## src/rtl/sequential_multiplier_hs_if.sv

```systemverilog
// Handshake bundle for sequential_multiplier_hs: operand request channel
// (producer -> multiplier) and result channel (multiplier -> consumer).
// The master modport is the producer/consumer side, slave is the multiplier.
interface sequential_multiplier_hs_if #(
   parameter int BITS = 8
);
   // Request channel
   logic              i_valid;
   logic              o_ready;
   logic              i_signed;
   logic [BITS-1:0]   i_multiplicand;
   logic [BITS-1:0]   i_multiplier;

   // Result channel
   logic              o_valid;
   logic              i_ready;
   logic [2*BITS-1:0] o_product;

   // Status
   logic              o_busy;

   modport master (
      output i_valid,
      output i_signed,
      output i_multiplicand,
      output i_multiplier,
      output i_ready,
      input  o_ready,
      input  o_valid,
      input  o_product,
      input  o_busy
   );

   modport slave (
      input  i_valid,
      input  i_signed,
      input  i_multiplicand,
      input  i_multiplier,
      input  i_ready,
      output o_ready,
      output o_valid,
      output o_product,
      output o_busy
   );
endinterface

```

## src/rtl/sequential_multiplier_hs.sv

```systemverilog
// Shift-and-add multiplier, one multiplier bit per clock, with valid/ready
// handshakes on the operand and result sides. Signed operations are handled
// by multiplying magnitudes and negating the finished product when the
// operand signs differ. The result is held in DONE until the consumer takes
// it; a new operation may be accepted on that same edge.
module sequential_multiplier_hs #(
   parameter  int BITS  = 8,
   localparam int CNT_W = $clog2(BITS) + 1
) (
   input  logic                       i_clock,
   input  logic                       i_reset,
   sequential_multiplier_hs_if.slave  bus
);

   typedef enum logic [1:0] {
      S_IDLE = 2'd0,
      S_RUN  = 2'd1,
      S_DONE = 2'd2
   } state_t;

   state_t            state;
   state_t            state_next;

   // Datapath registers
   logic [2*BITS-1:0] mcand_q;     // multiplicand magnitude, shifted left each RUN cycle
   logic [BITS-1:0]   mplier_q;    // multiplier magnitude, shifted right each RUN cycle
   logic [2*BITS-1:0] acc_q;       // partial-product accumulator
   logic              neg_q;       // result must be negated at the end
   logic [CNT_W-1:0]  cnt_q;       // RUN iteration index, 0..BITS-1
   logic [2*BITS-1:0] product_q;   // registered result presented to the consumer

   // Combinational helpers
   logic [BITS-1:0]   a_mag;
   logic [BITS-1:0]   b_mag;
   logic              neg_in;
   logic [2*BITS-1:0] acc_sum;
   logic              last_iter;
   logic              accept;
   logic              ready;

   // Magnitudes and result sign of the operands currently on the bus; only
   // used on the accept edge. |-2^(BITS-1)| still fits in BITS unsigned bits.
   always_comb begin
      // NOTE: every signal gets a default first so no path leaves it unassigned and infers a latch.
      a_mag  = bus.i_multiplicand;
      b_mag  = bus.i_multiplier;
      neg_in = 1'b0;
      if (bus.i_signed) begin
         if (bus.i_multiplicand[BITS-1]) begin
            a_mag = -bus.i_multiplicand;
         end
         if (bus.i_multiplier[BITS-1]) begin
            b_mag = -bus.i_multiplier;
         end
         neg_in = bus.i_multiplicand[BITS-1] ^ bus.i_multiplier[BITS-1];
      end
   end

   // One shift-and-add step; the adder carry-out beyond 2*BITS is dropped.
   always_comb begin
      acc_sum   = acc_q + (mplier_q[0] ? mcand_q : '0);
      last_iter = (cnt_q == CNT_W'(BITS - 1));
      accept    = bus.i_valid & ready;
   end

   // State register.
   always_ff @(posedge i_clock) begin
      // NOTE: clocked state is always written with non-blocking assignments so every register samples pre-edge values.
      if (i_reset) begin
         state <= S_IDLE;
      end else begin
         state <= state_next;
      end
   end

   // Next-state logic.
   always_comb begin
      state_next = state;
      case (state)
         S_IDLE: begin
            if (accept) begin
               state_next = S_RUN;
            end
         end
         S_RUN: begin
            if (last_iter) begin
               state_next = S_DONE;
            end
         end
         S_DONE: begin
            if (bus.i_ready) begin
               state_next = bus.i_valid ? S_RUN : S_IDLE;
            end
         end
         default: begin
            state_next = S_IDLE;
         end
      endcase
   end

   // Outputs decoded from state; o_ready also looks through i_ready in DONE
   // so a finished result can be retired and a new operation started together.
   always_comb begin
      ready         = (state == S_IDLE) | ((state == S_DONE) & bus.i_ready);
      bus.o_ready   = ready;
      bus.o_valid   = (state == S_DONE);
      bus.o_busy    = (state == S_RUN);
      bus.o_product = product_q;
   end

   // Datapath: load magnitudes on accept, iterate in RUN, publish the signed
   // result on the RUN->DONE edge. o_product is untouched at all other times.
   always_ff @(posedge i_clock) begin
      if (i_reset) begin
         mcand_q   <= '0;
         mplier_q  <= '0;
         acc_q     <= '0;
         neg_q     <= 1'b0;
         cnt_q     <= '0;
         product_q <= '0;
      end else if (accept) begin
         mcand_q  <= {{BITS{1'b0}}, a_mag};
         mplier_q <= b_mag;
         acc_q    <= '0;
         neg_q    <= neg_in;
         cnt_q    <= '0;
      end else if (state == S_RUN) begin
         acc_q    <= acc_sum;
         mcand_q  <= mcand_q << 1;
         mplier_q <= mplier_q >> 1;
         cnt_q    <= cnt_q + CNT_W'(1);
         if (last_iter) begin
            product_q <= neg_q ? -acc_sum : acc_sum;
         end
      end
   end

endmodule

```

## src/flat_wrapper.sv

```systemverilog
// flat-port wrapper written by rule: the top's interface ports become plain ports
module sequential_multiplier_hs_flat 
#(
   parameter  int BITS  = 8,
   localparam int CNT_W = $clog2(BITS) + 1
)
  (i_clock, i_reset, bus_i_valid, bus_i_signed, bus_i_multiplicand, bus_i_multiplier, bus_i_ready, bus_o_ready, bus_o_valid, bus_o_product, bus_o_busy);
  sequential_multiplier_hs_if #(.BITS(BITS)) bus_i ();
  input  logic i_clock;
  input  logic i_reset;
  input wire logic [$bits(bus_i.i_valid)-1:0] bus_i_valid;
  input wire logic [$bits(bus_i.i_signed)-1:0] bus_i_signed;
  input wire logic [$bits(bus_i.i_multiplicand)-1:0] bus_i_multiplicand;
  input wire logic [$bits(bus_i.i_multiplier)-1:0] bus_i_multiplier;
  input wire logic [$bits(bus_i.i_ready)-1:0] bus_i_ready;
  output wire logic [$bits(bus_i.o_ready)-1:0] bus_o_ready;
  output wire logic [$bits(bus_i.o_valid)-1:0] bus_o_valid;
  output wire logic [$bits(bus_i.o_product)-1:0] bus_o_product;
  output wire logic [$bits(bus_i.o_busy)-1:0] bus_o_busy;
  assign bus_i.i_valid = bus_i_valid;
  assign bus_i.i_signed = bus_i_signed;
  assign bus_i.i_multiplicand = bus_i_multiplicand;
  assign bus_i.i_multiplier = bus_i_multiplier;
  assign bus_i.i_ready = bus_i_ready;
  assign bus_o_ready = bus_i.o_ready;
  assign bus_o_valid = bus_i.o_valid;
  assign bus_o_product = bus_i.o_product;
  assign bus_o_busy = bus_i.o_busy;
  sequential_multiplier_hs #(.BITS(BITS)) u_core (.i_clock(i_clock), .i_reset(i_reset), .bus(bus_i));
endmodule
```

## config.mk

```make
export PLATFORM = asap7
export DESIGN_NAME = sequential_multiplier_hs_flat
export DESIGN_NICKNAME = d
export VERILOG_FILES = /design/src/rtl/sequential_multiplier_hs_if.sv /design/src/rtl/sequential_multiplier_hs.sv /design/src/flat_wrapper.sv
export SDC_FILE = /design/constraint.sdc
export NUM_CORES = 1
export LEC_CHECK = 0
export BUFFER_PORTS_ARGS = -buffer_cell BUFx2_ASAP7_75t_R
export CORE_ASPECT_RATIO = 0.75
export CORE_MARGIN = 3
export CORE_UTILIZATION = 51
export CORNER = BC
export DETAILED_ROUTE_END_ITERATION = 10
export GPL_TIMING_DRIVEN = 1
export PLACE_DENSITY = 0.71
export SYNTH_ARGS = -nofsm -noshare
export SYNTH_HDL_FRONTEND = slang
export SYNTH_SLANG_ARGS = --single-unit
```

## constraint.sdc

```tcl
# times in ps, capacitances in fF
create_clock -name i_clock -period 995 [get_ports i_clock]
set_clock_uncertainty 10 [all_clocks]
set_input_delay 149.25 -clock i_clock [delete_from_list [all_inputs] [get_ports i_clock]]
set_output_delay 149.25 -clock i_clock [all_outputs]
set_load 5 [all_outputs]
```

## asap7_excerpts/config.mk

```make
# Excerpt of asap7/config.mk
# A value set with ?= is a default, which the design's own settings replace.
export DONT_USE_CELLS          = *x1p*_ASAP7* *xp*_ASAP7*
export DONT_USE_CELLS          += SDF* ICG*
export PLACE_DENSITY ?= 0.60
export MIN_ROUTING_LAYER       ?= M2
export MIN_CLK_ROUTING_LAYER   ?= M4
export MAX_ROUTING_LAYER       ?= M7
```

## asap7_excerpts/tech.lef

```lef
# Excerpt of asap7/lef/asap7_tech_1x_201209.lef
LAYER M1
  TYPE ROUTING ;
  DIRECTION VERTICAL ;
  PITCH 0.036 ;
  WIDTH 0.018 ;
END M1
LAYER M2
  TYPE ROUTING ;
  DIRECTION HORIZONTAL ;
  WIDTH 0.018 ;
  PITCH 0.045 0.036 ;
END M2
LAYER M3
  TYPE ROUTING ;
  DIRECTION VERTICAL ;
  PITCH 0.036 ;
  WIDTH 0.018 ;
END M3
LAYER M4
  TYPE ROUTING ;
  DIRECTION HORIZONTAL ;
  PITCH 0.048 ;
  WIDTH 0.024 ;
END M4
LAYER M5
  TYPE ROUTING ;
  DIRECTION VERTICAL ;
  PITCH 0.048 ;
  WIDTH 0.024 ;
END M5
LAYER M6
  TYPE ROUTING ;
  DIRECTION HORIZONTAL ;
  PITCH 0.064 ;
  WIDTH 0.032 ;
END M6
LAYER M7
  TYPE ROUTING ;
  DIRECTION VERTICAL ;
  PITCH 0.064 ;
  WIDTH 0.032 ;
  TYPE ROUTING ;
  DIRECTION VERTICAL ;
END M7
# Excerpt of asap7/lef/asap7sc7p5t_28_R_1x_220121a.lef
SITE asap7sc7p5t
  CLASS CORE ;
  SIZE 0.054 BY 0.270 ;
END asap7sc7p5t
```

## asap7_excerpts/setRC.tcl

```tcl
# Excerpt of asap7/setRC.tcl
# kohm/um and fF/um, for estimates until the routed wires are extracted.
set_layer_rc -layer M2 -resistance 4.62311E-02 -capacitance 1.84542E-01
set_layer_rc -layer M3 -resistance 3.63251E-02 -capacitance 1.53955E-01
set_layer_rc -layer M4 -resistance 2.03083E-02 -capacitance 1.89434E-01
set_layer_rc -layer M5 -resistance 1.93005E-02 -capacitance 1.71593E-01
set_layer_rc -layer M6 -resistance 1.18619E-02 -capacitance 1.76146E-01
set_layer_rc -layer M7 -resistance 1.25311E-02 -capacitance 1.47030E-01
set_wire_rc -signal -resistance 3.23151E-02 -capacitance 1.73323E-01
set_wire_rc -clock -resistance 5.13971E-02 -capacitance 1.44549E-01
```

## asap7_excerpts/cells.lib

```liberty
/* Excerpt of the cell library that the flow read, with its values unchanged. It holds, for a
   selection of cell families, the type with the most total area after synthesis of the first run.
   It also covers part of the worst setup path after synthesis of the first run. Some of that path's
   arcs have their delay table, in full. Where several tables fit an arc's edges, the slowest sets
   its delay; tables that set no delay on this path are left out. Units and nominal conditions, the
   same in each file, are given once. Everything else is left out. */
/* asap7/lib/NLDM/asap7sc7p5t_AO_RVT_FF_nldm_211120.lib.gz */
library (asap7sc7p5t_AO_RVT_FF_nldm_211120) {
  delay_model : table_lookup;
  capacitive_load_unit (1,ff);
  leakage_power_unit : "1pW";
  time_unit : "1ps";
  voltage_unit : "1V";
  nom_temperature : 0;
  nom_voltage : 0.77;
  operating_conditions (PVT_0P77V_0C) {
    process : 1;
    temperature : 0;
    voltage : 0.77;
  }
  lu_table_template (delay_template_7x7_x1) {
    variable_1 : input_net_transition;
    variable_2 : total_output_net_capacitance;
  }
  cell (AO21x2_ASAP7_75t_R) {
    area : 0.10206;
    pin (Y) {
      direction : output;
      function : "(A1 * A2) + (B)";
      timing () {
        related_pin : "A1";
        timing_sense : positive_unate;
        timing_type : combinational;
        cell_fall (delay_template_7x7_x1) {
          index_1 ("5, 10, 20, 40, 80, 160, 320");
          index_2 ("1.44, 2.88, 5.76, 11.52, 23.04, 46.08, 92.16");
          values ( \
            "17.4642, 19.9547, 24.0612, 31.2954, 44.8881, 71.6422, 124.978", \
            "18.8676, 21.3542, 25.482, 32.7247, 46.3245, 73.0782, 126.416", \
            "22.0523, 24.496, 28.6071, 35.6786, 49.2784, 76.0168, 129.349", \
            "27.2385, 29.7824, 33.9619, 41.2392, 54.9537, 81.4505, 134.983", \
            "34.4954, 37.1322, 41.4537, 48.817, 62.4868, 89.2844, 142.636", \
            "44.6912, 47.6139, 52.1209, 59.649, 73.3879, 100.202, 153.628", \
            "60.3212, 63.6325, 68.6304, 76.3654, 90.4122, 117.071, 170.518" \
          );
        }
      }
    }
    pin (A1) {
      direction : input;
      capacitance : 0.619635;
    }
    pin (A2) {
      direction : input;
      capacitance : 0.635558;
    }
    pin (B) {
      direction : input;
      capacitance : 0.635811;
    }
  }
}
/* asap7/lib/NLDM/asap7sc7p5t_OA_RVT_FF_nldm_211120.lib.gz */
library (asap7sc7p5t_OA_RVT_FF_nldm_211120) {
  lu_table_template (delay_template_7x7_x1) {
    variable_1 : input_net_transition;
    variable_2 : total_output_net_capacitance;
  }
  cell (OA211x2_ASAP7_75t_R) {
    area : 0.11664;
    leakage_power () {
      value : 109.87;
    }
    pin (Y) {
      direction : output;
      function : "(A1 * B * C) + (A2 * B * C)";
    }
    pin (A1) {
      direction : input;
      capacitance : 0.541166;
    }
    pin (A2) {
      direction : input;
      capacitance : 0.570419;
    }
    pin (B) {
      direction : input;
      capacitance : 0.437017;
    }
    pin (C) {
      direction : input;
      capacitance : 0.447261;
    }
  }
  cell (OA21x2_ASAP7_75t_R) {
    area : 0.10206;
    pin (Y) {
      direction : output;
      function : "(A1 * B) + (A2 * B)";
      timing () {
        related_pin : "B";
        timing_sense : positive_unate;
        timing_type : combinational;
        when : "(A1 * !A2)";
        cell_rise (delay_template_7x7_x1) {
          index_1 ("5, 10, 20, 40, 80, 160, 320");
          index_2 ("1.44, 2.88, 5.76, 11.52, 23.04, 46.08, 92.16");
          values ( \
            "16.2206, 18.7715, 23.1502, 31.1067, 46.4611, 76.8978, 137.659", \
            "17.1387, 19.688, 24.067, 32.0298, 47.3849, 77.8255, 138.587", \
            "18.9316, 21.4773, 25.8598, 33.8223, 49.1643, 79.6105, 140.368", \
            "21.713, 24.3251, 28.7729, 36.8195, 52.1936, 82.6403, 143.418", \
            "25.7161, 28.3808, 32.8934, 40.9589, 56.4464, 86.9932, 147.727", \
            "31.0501, 33.8855, 38.5195, 46.6284, 62.1785, 92.6434, 153.608", \
            "37.5161, 40.666, 45.6937, 54.1401, 69.7116, 100.244, 161.192" \
          );
        }
      }
    }
    pin (A1) {
      direction : input;
      capacitance : 0.618357;
    }
    pin (A2) {
      direction : input;
      capacitance : 0.64849;
    }
    pin (B) {
      direction : input;
      capacitance : 0.636321;
    }
  }
}
/* asap7/lib/NLDM/asap7sc7p5t_SIMPLE_RVT_FF_nldm_211120.lib.gz */
library (asap7sc7p5t_SIMPLE_RVT_FF_nldm_250407) {
  cell (AND3x1_ASAP7_75t_R) {
    area : 0.08748;
    cell_leakage_power : 64.4823;
    leakage_power () {
      value : 64.4823;
    }
    pin (Y) {
      direction : output;
      function : "(A * B * C)";
    }
    pin (A) {
      direction : input;
      capacitance : 0.653322;
    }
    pin (B) {
      direction : input;
      capacitance : 0.612447;
    }
    pin (C) {
      direction : input;
      capacitance : 0.645417;
    }
  }
  cell (XNOR2x2_ASAP7_75t_R) {
    area : 0.16038;
    cell_leakage_power : 154.365;
    leakage_power () {
      value : 154.365;
    }
    pin (Y) {
      direction : output;
      function : "(A * B) + (!A * !B)";
    }
    pin (A) {
      direction : input;
      capacitance : 1.08224;
    }
    pin (B) {
      direction : input;
      capacitance : 1.01434;
    }
  }
}
/* asap7/lib/NLDM/asap7sc7p5t_SEQ_RVT_FF_nldm_220123.lib */
library (asap7sc7p5t_SEQ_RVT_FF_nldm_220123) {
  cell (DFFHQNx1_ASAP7_75t_R) {
    area : 0.2916;
    leakage_power () {
      value : 150.698;
    }
    pin (QN) {
      direction : output;
      function : "IQN";
    }
    pin (CLK) {
      direction : input;
      capacitance : 0.52201;
    }
    pin (D) {
      direction : input;
      capacitance : 0.62135;
    }
    ff (IQN,IQNN) {
      clocked_on : "CLK";
      next_state : "!D";
    }
  }
}
```

The excerpt's cells in the synthesized netlist of the first run:

Instances and area
* DFFHQNx1: number 63, total area 18.371 um^2
* OA211x2: number 51, total area 5.949 um^2
* XNOR2x2: number 37, total area 5.934 um^2
* AND3x1: number 39, total area 3.412 um^2
* OA21x2: number 20, total area 2.041 um^2
* AO21x2: number 3, total area 0.306 um^2
* types not in the excerpt (32): number 331, total area 33.111 um^2
* all cells: number 544, total area 69.124 um^2

Cell delays on the worst setup path before layout of the first run:

No wires, ideal clock.

* path type: reg-to-reg
* clock arrival at the launching flip-flop: 0.0 ps

Arcs
* DFFHQNx1: pins CLK to QN, edge in and out rise to rise, slew at the input 0.0 ps, output load 2.60 fF, cell delay 39.9 ps, arrival at the output 39.9 ps
* BUFx12f: pins A to Y, edge in and out rise to rise, slew at the input 24.3 ps, output load 14.59 fF, cell delay 19.3 ps, arrival at the output 59.2 ps
* BUFx4f: pins A to Y, edge in and out rise to rise, slew at the input 12.6 ps, output load 7.94 fF, cell delay 18.4 ps, arrival at the output 77.6 ps
* OR2x2: pins B to Y, edge in and out rise to rise, slew at the input 15.0 ps, output load 3.32 fF, cell delay 19.4 ps, arrival at the output 97.0 ps
* FAx1: pins B to CON, edge in and out rise to fall, slew at the input 13.6 ps, output load 2.59 fF, cell delay 22.4 ps, arrival at the output 119.4 ps
* OA211x2: pins A2 to Y, edge in and out fall to fall, slew at the input 37.2 ps, output load 0.65 fF, cell delay 30.0 ps, arrival at the output 149.4 ps
* OR3x2: pins A to Y, edge in and out fall to fall, slew at the input 9.3 ps, output load 3.22 fF, cell delay 27.3 ps, arrival at the output 176.7 ps
* AO21x2: pins A1 to Y, edge in and out fall to fall, slew at the input 14.8 ps, output load 3.60 fF, cell delay 23.9 ps, arrival at the output 200.5 ps
* XNOR2x1: pins A to Y, edge in and out fall to rise, slew at the input 13.4 ps, output load 2.61 fF, cell delay 15.1 ps, arrival at the output 215.6 ps
* AND4x1: pins B to Y, edge in and out rise to rise, slew at the input 21.9 ps, output load 1.22 fF, cell delay 25.5 ps, arrival at the output 241.1 ps
* OA21x2: pins A2 to Y, edge in and out rise to rise, slew at the input 13.6 ps, output load 5.19 fF, cell delay 23.6 ps, arrival at the output 264.7 ps
* OA21x2: pins B to Y, edge in and out rise to rise, slew at the input 19.6 ps, output load 1.01 fF, cell delay 18.1 ps, arrival at the output 282.8 ps
* XNOR2x2: pins B to Y, edge in and out rise to fall, slew at the input 8.3 ps, output load 0.57 fF, cell delay 23.8 ps, arrival at the output 306.6 ps
* OA211x2: pins A2 to Y, edge in and out fall to fall, slew at the input 6.6 ps, output load 0.62 fF, cell delay 21.1 ps, arrival at the output 327.7 ps

* arrival: 327.7 ps
* data required time: 974.9 ps
* setup slack: 647.2 ps

==> flow_summary.ini, run 1 <==
[cts]
htreeDepth = 3
insertion_delay_ps = 47
cts_buffers = 9
clockRootBuffer = BUFx4
cts.sinks = 63
clock_path_buffers = 2
cts_tree = built
post-cts-setup-buffers = 0
cts_hold_buf = 0
ctsResizeCount = 0
cts.clk_slew.worst_paths_ps = 18

[critical_path]
start_kind = flip-flop
crit_type = flip-flop to primary output
arrival_ps = 433
worstReg2RegStart = u_core.mplier_q[0]
r2r_end = u_core.bus.o_product[8]
reg2reg_depth = 11
cp_max_fo = 35
crit_required_ps = 836
r2r_setup_slack_ps = 560
end_kind = primary output

[synthesis]
syn_area_per_cell_sq_um = 0.1271
async_flop_share = 0
syn-num-nets = 566
synth-seq-cells = 63
yosysUniqueCellTypes = 38
seq_area_frac_synth = 0.2658
synthFlopType = DFFHQNx1
netlist_area_sq_um = 69.12
syn_inst = 544
yosysWarnings = 1

[route]
ant_nets = 0
route.m3.wl_um = 610
drc = 0
wl_mm = 1.409
drt_iter0_markers = 96
drtPass1Iterations = 3
m4_length_um = 139
viasPerCell = 7.765
wl_per_cell_um = 2.222
wl_m2_um = 617
top_layer_used = M5
vias = 4923

[pwr]
p_per_area_nw_per_um2 = 3750
ir_drop_mv = 1.106
p_total_w = 0.0002752
p_leak_nw = 49.47

[finish]
final_cell_mix = DFFHQNx1, INVx1, OA211x2
register_area_sq_um = 18.37
areaGrowthSynthToFinish_pct = 6.159
final_common_cell = DFFHQNx1
final_nets = 579
nFillCells = 648
multiInputGateArea_sq_um = 45.15
diodes = 0
drive_gt1_frac = 0.4199
fin_cells = 634

[place]
dp_hpwl_mm = 1.078
place_inst = 618
portBuffers = 39
routabilityCongestion = 0.5470

[floorplan]
die_area_sq_um = 312.7
ioPinCount = 40
die_h_um = 16.08
die_x_um = 19.44
num_rows = 36
initial_core_util = 0.5310
fp.coreArea_sq_um = 130.2

[global_routing]
grtUsageTotal = 0.05338
grt_start_max_net_pins = 36
grt_overflow_total = 0
grt_first_pass_wirelength_mm = 2.216
grt_pass1_vias = 4336

[worst_hold_path]
min_path_cells = 1
holdCritStartpoint = u_core.cnt_q[2]
hold_path_class = flip-flop to flip-flop
holdPathEnd = u_core.cnt_q[2]

[sta]
tns_ps = 0
hold_viol = 0
rsz0062_at_grt = false
slew_viol_final = 0
period_share = 0.5948
min_period_ps = 591.8
slew_headroom = 0.2537
worst_slew_pin_slew_ps = 238.8
setup_viol = 0
max_freq_mhz = 1690

[run_status]
status = finished, final reports clean

[job]
drv_cap = 0
## area by class of cell
class,instances,area share
flip-flops and latches,63,0.2503
inverters,53,0.03219
clock inverters,1,0.001391
clock buffers,15,0.03338
well taps,72,0.02861
repair buffers,39,0.03874
multi-input cells,391,0.6153
## cell usage after synthesis (16+ instances only)
cell type  count  share of area
AND2x2        18          0.023
AND3x1        39          0.049
AO21x1        35          0.044
BUFx2         28          0.030
DFFHQNx1      63           0.27
INVx1         52          0.033
NAND2x1       32          0.040
NOR2x1        25          0.032
OA211x2       51          0.086
OA21x2        20          0.030
OR3x1         21          0.027
XNOR2x2       37          0.086
XOR2x2        16          0.037
## how the worst max path moves through the flow
stage | start | to | slack [ps] | cells after the start
2_1_floorplan | u_core.mplier_q[0] | u_core.bus.o_product[8] | 647 | 13
3_3_place_gp | u_core.state[0] | bus_o_busy | 474 | 4
3_5_place_dp | u_core.state[0] | bus_o_busy | 466 | 4
4_1_cts | u_core.state[0] | bus_o_busy | 413 | 4
5_1_grt | u_core.state[0] | bus_o_busy | 384 | 4
6_report | u_core.state[0] | bus_o_busy | 403 | 4
## flip-flops by register name, summed over array words and instances (netlist names)
register              count
u_core.neg_q              1
u_core.acc_q             16
u_core.mplier_q           8
u_core.mcand_q           16
u_core.cnt_q              4
u_core.bus.o_product     16
u_core.state              2
## report_power, final
group / switching (W) / internal (W)
registers: 0.00000950 / 0.000102
clock network: 0.0000379 / 0.0000661
logic: 0.0000278 / 0.0000320
total: 0.0000751 / 0.000200
## layer usage
layer	GRT usage	up-vias
M7	0	-
M6	0	0
M5	0.01318	0
M4	0.01814	31
M3	0.09151	279
M2	0.1367	2704
M1	-	1909
## kinds of logic after synthesis
logic type,after synthesis,synth area share
AOI/OAI and AO/OA,167,0.2957
adders and majority gates,6,0.01244
DFF,63,0.2658
xor gates and xnor gates,60,0.1407
and+or+nand+nor,158,0.2044
buffers and inverters,90,0.08100
## stage by stage
stage / instance area (sq um) / hold slack, ps / util / worst slack, ps
2_1_floorplan: 69.12 / 28.79 / - / 647.2
3_3_place_gp: 70.83 / 30.25 / 0.5441 / 474.2
3_5_place_dp: 70.83 / 30.31 / 0.5441 / 466.5
4_1_cts: 73.38 / 30.53 / 0.5637 / 412.8
5_1_grt: 73.38 / 32.55 / 0.5637 / 384.5
6_report: 73.38 / 30.41 / 0.5637 / 403.2
## worst max-delay path: stages (launching register included)
cell and delay [ps]:
DFFHQNx1 57, INVx1 44, NAND2x1 94, INVx1 123, BUFx2 48
Power figures use the tool's default switching activity.
==> run 2, diff against run 1 <==
--- a/config.mk
+++ b/config.mk
@@ -5,6 +5,7 @@
 export SDC_FILE = /design/constraint.sdc
 export NUM_CORES = 1
 export LEC_CHECK = 0
+export ABC_AREA = 1
 export BUFFER_PORTS_ARGS = -buffer_cell BUFx2_ASAP7_75t_R
 export CORE_ASPECT_RATIO = 0.75
 export CORE_MARGIN = 3
==> constraint.sdc (replaced) <==
# times in ps, capacitances in fF
create_clock -name i_clock -period 610 [get_ports i_clock]
set_clock_uncertainty 10 [all_clocks]
set_input_delay 91.5 -clock i_clock [delete_from_list [all_inputs] [get_ports i_clock]]
set_output_delay 91.5 -clock i_clock [all_outputs]
set_load 5 [all_outputs]
==> run 2 against run 1 <==
  * Critical path type is now flip-flop to flip-flop
  * Cell area is 7.6% higher
  * Synthesized cell count up 19%
  * Routed wire length rose by 7.3%
  * Combinational power grew 63%
==> flow_summary.ini, run 2 <==
[finish]
multiInputGateArea_sq_um = 48.61
final_cell_area_sq_um = 78.92
drive_gt1_frac = 0.3079
final_nets = 699
final_cell_mix = INVx1, DFFHQNx1, NOR2x1
diodes = 0
areaGrowthSynthToFinish_pct = 6.200
register_area_sq_um = 18.37
nFillCells = 748
fin_cells = 756
final_common_cell = INVx1

[pwr]
switching_share = 0.3424
p_int_w = 0.0002501
p_switching_w = 0.0001303
p_total_w = 0.0003804
p_leak_nw = 52.18
pwr-share-comb = 0.255
p_clk_frac = 0.296
seqPwrFrac = 0.448
p_per_area_nw_per_um2 = 4821
ir_drop_mv = 1.556

[floorplan]
fp.coreArea_sq_um = 138.6
die_area_sq_um = 328.1
ioPinCount = 40
die_x_um = 19.94
num_rows = 37
die_h_um = 16.45
initial_core_util = 0.5360

[cts]
cts_hold_buf = 0
ctsResizeCount = 0
clock_path_buffers = 2
cts_buffers = 9
clockRootBuffer = BUFx4
post-cts-setup-buffers = 0
cts.clk_slew.worst_paths_ps = 19
cts.sinks = 63
cts_tree = built
insertion_delay_ps = 48
htreeDepth = 3

[synthesis]
synthFlopType = DFFHQNx1
synth_top_area_frac = 0.2472
syn_inst = 648
synth_area_leaders = DFFHQNx1, AOI21x1, OA21x2
yosysMostFrequentCell = INVx1
synth_top_area_cell = DFFHQNx1
synth-seq-cells = 63
yosysUniqueCellTypes = 35
syn-num-nets = 670
async_flop_share = 0
seq_area_frac_synth = 0.2472
yosysWarnings = 1
netlist_area_sq_um = 74.31
syn_area_per_cell_sq_um = 0.1147
synth_common_cells = INVx1, DFFHQNx1, NOR2x1

[route]
route.m3.wl_um = 695
drc = 0
m4_length_um = 133
wl_per_cell_um = 2.000
drt_iter0_markers = 77
ant_nets = 0
wl_mm = 1.512
viasPerCell = 6.873
drtPass1Iterations = 4
wl_m2_um = 627
vias = 5196

[place]
portBuffers = 39
pre_cts_ws_ps = 208.9
place_inst = 740
dp_hpwl_mm = 1.190
routabilityCongestion = 0.5766
placed_cell_area_sq_um = 77.35

[critical_path]
cp_common_cell = NAND2x2
end_kind = flip-flop
crit_chain = BUFx3, NOR2x2, NAND2x2, FAx1, NOR2x2, NAND2x2, AOI21x1, NAND2x2, OAI21x1, NAND3x2, NOR3x2, NAND3x1, NAND2x1, AOI21x1
worst_path_largest_cell_delay_ps = 80
cpMaxStageDelayCell = DFFHQNx1
cp_max_fo = 12
crit_family = simple AND/OR/NAND/NOR gates
crit_type = flip-flop to flip-flop
start_kind = flip-flop
crit_required_ps = 635
arrival_ps = 429
worst-path-buf-inv = 1

[sta]
min_period_ps = 404.5
hold_viol = 0
period_share = 0.6631
tns_ps = 0
setup_viol = 0
max_freq_mhz = 2472
slew_headroom = 0.4273
rsz0062_at_grt = false
fin_ws_ps = 205.5
slew_viol_final = 0
worst_slew_pin_slew_ps = 183.3

[global_routing]
grtUsageTotal = 0.05731
grt_overflow_total = 0
grt_pass1_vias = 4929
grt_first_pass_wirelength_mm = 2.440
grt_start_max_net_pins = 34

[worst_hold_path]
hold_path_class = flip-flop to flip-flop

[job]
drv_cap = 0

[run_status]
status = finished, final reports clean
run 2: power by group through the flow:
stage,Combinational (W),Clock (W),Sequential (W)
floorplan,0.0000890,0,0.000175
global placement,0.0000960,0,0.000176
detailed placement,0.0000969,0,0.000176
CTS,0.0000973,0.000114,0.000171
global route,0.000102,0.000119,0.000171
finish,0.0000972,0.000113,0.000171
run 2: worst paths after layout:
kind | from | endpoint | slack (ps) | cells after the start
setup / recovery | u_core.mplier_q[0] | u_core.bus.o_product[13] | 205 | 14
hold / removal | u_core.cnt_q[3] | u_core.cnt_q[3] | 33 | 2
setup reg to reg | u_core.mplier_q[0] | u_core.bus.o_product[13] | 205 | 14
hold reg to reg | u_core.cnt_q[3] | u_core.cnt_q[3] | 33 | 2
run 2: tightest hold or removal path, delay by kind of cell (launching register included):
kind | cells | cell delay (ps)
AOI/OAI and AO/OA | 1 | 13
DFF | 1 | 37
buffers and inverters | 1 | 6
run 2: logic make-up after synthesis:
kind of cell | count (synthesis) | share of synthesized area
DFF | 63 | 0.2472
adders and majority gates | 1 | 0.002747
and+or+nand+nor | 199 | 0.2755
xor gates and xnor gates | 42 | 0.09123
AOI/OAI and AO/OA | 203 | 0.2847
buffers and inverters | 140 | 0.09869
run 2: routing by layer:
metal / global-route usage / up-vias / share of wire
M1: - / 2114 / -
M7: 0 / - / 0
M3: 0.1088 / 248 / 0.46
M4: 0.01736 / 39 / 0.088
M6: 0 / 0 / 0
M5: 0.01630 / 0 / 0.036
M2: 0.1353 / 2795 / 0.41
run 2: per-stage QoR:
stage,utilization,hold WS [ps]
floorplan,-,31.66
global placement,0.5579,32.81
detailed placement,0.5579,33.26
CTS,0.5693,33.33
global route,0.5693,35.06
finish,0.5693,33.39
run 2: area by class of cell:
class / instances / area share
clock inverters: 6 / 0.006835
repair buffers: 41 / 0.03824
inverters: 117 / 0.06577
clock buffers: 10 / 0.01312
multi-input cells: 445 / 0.6159
flip-flops and latches: 63 / 0.2328
well taps: 74 / 0.02734
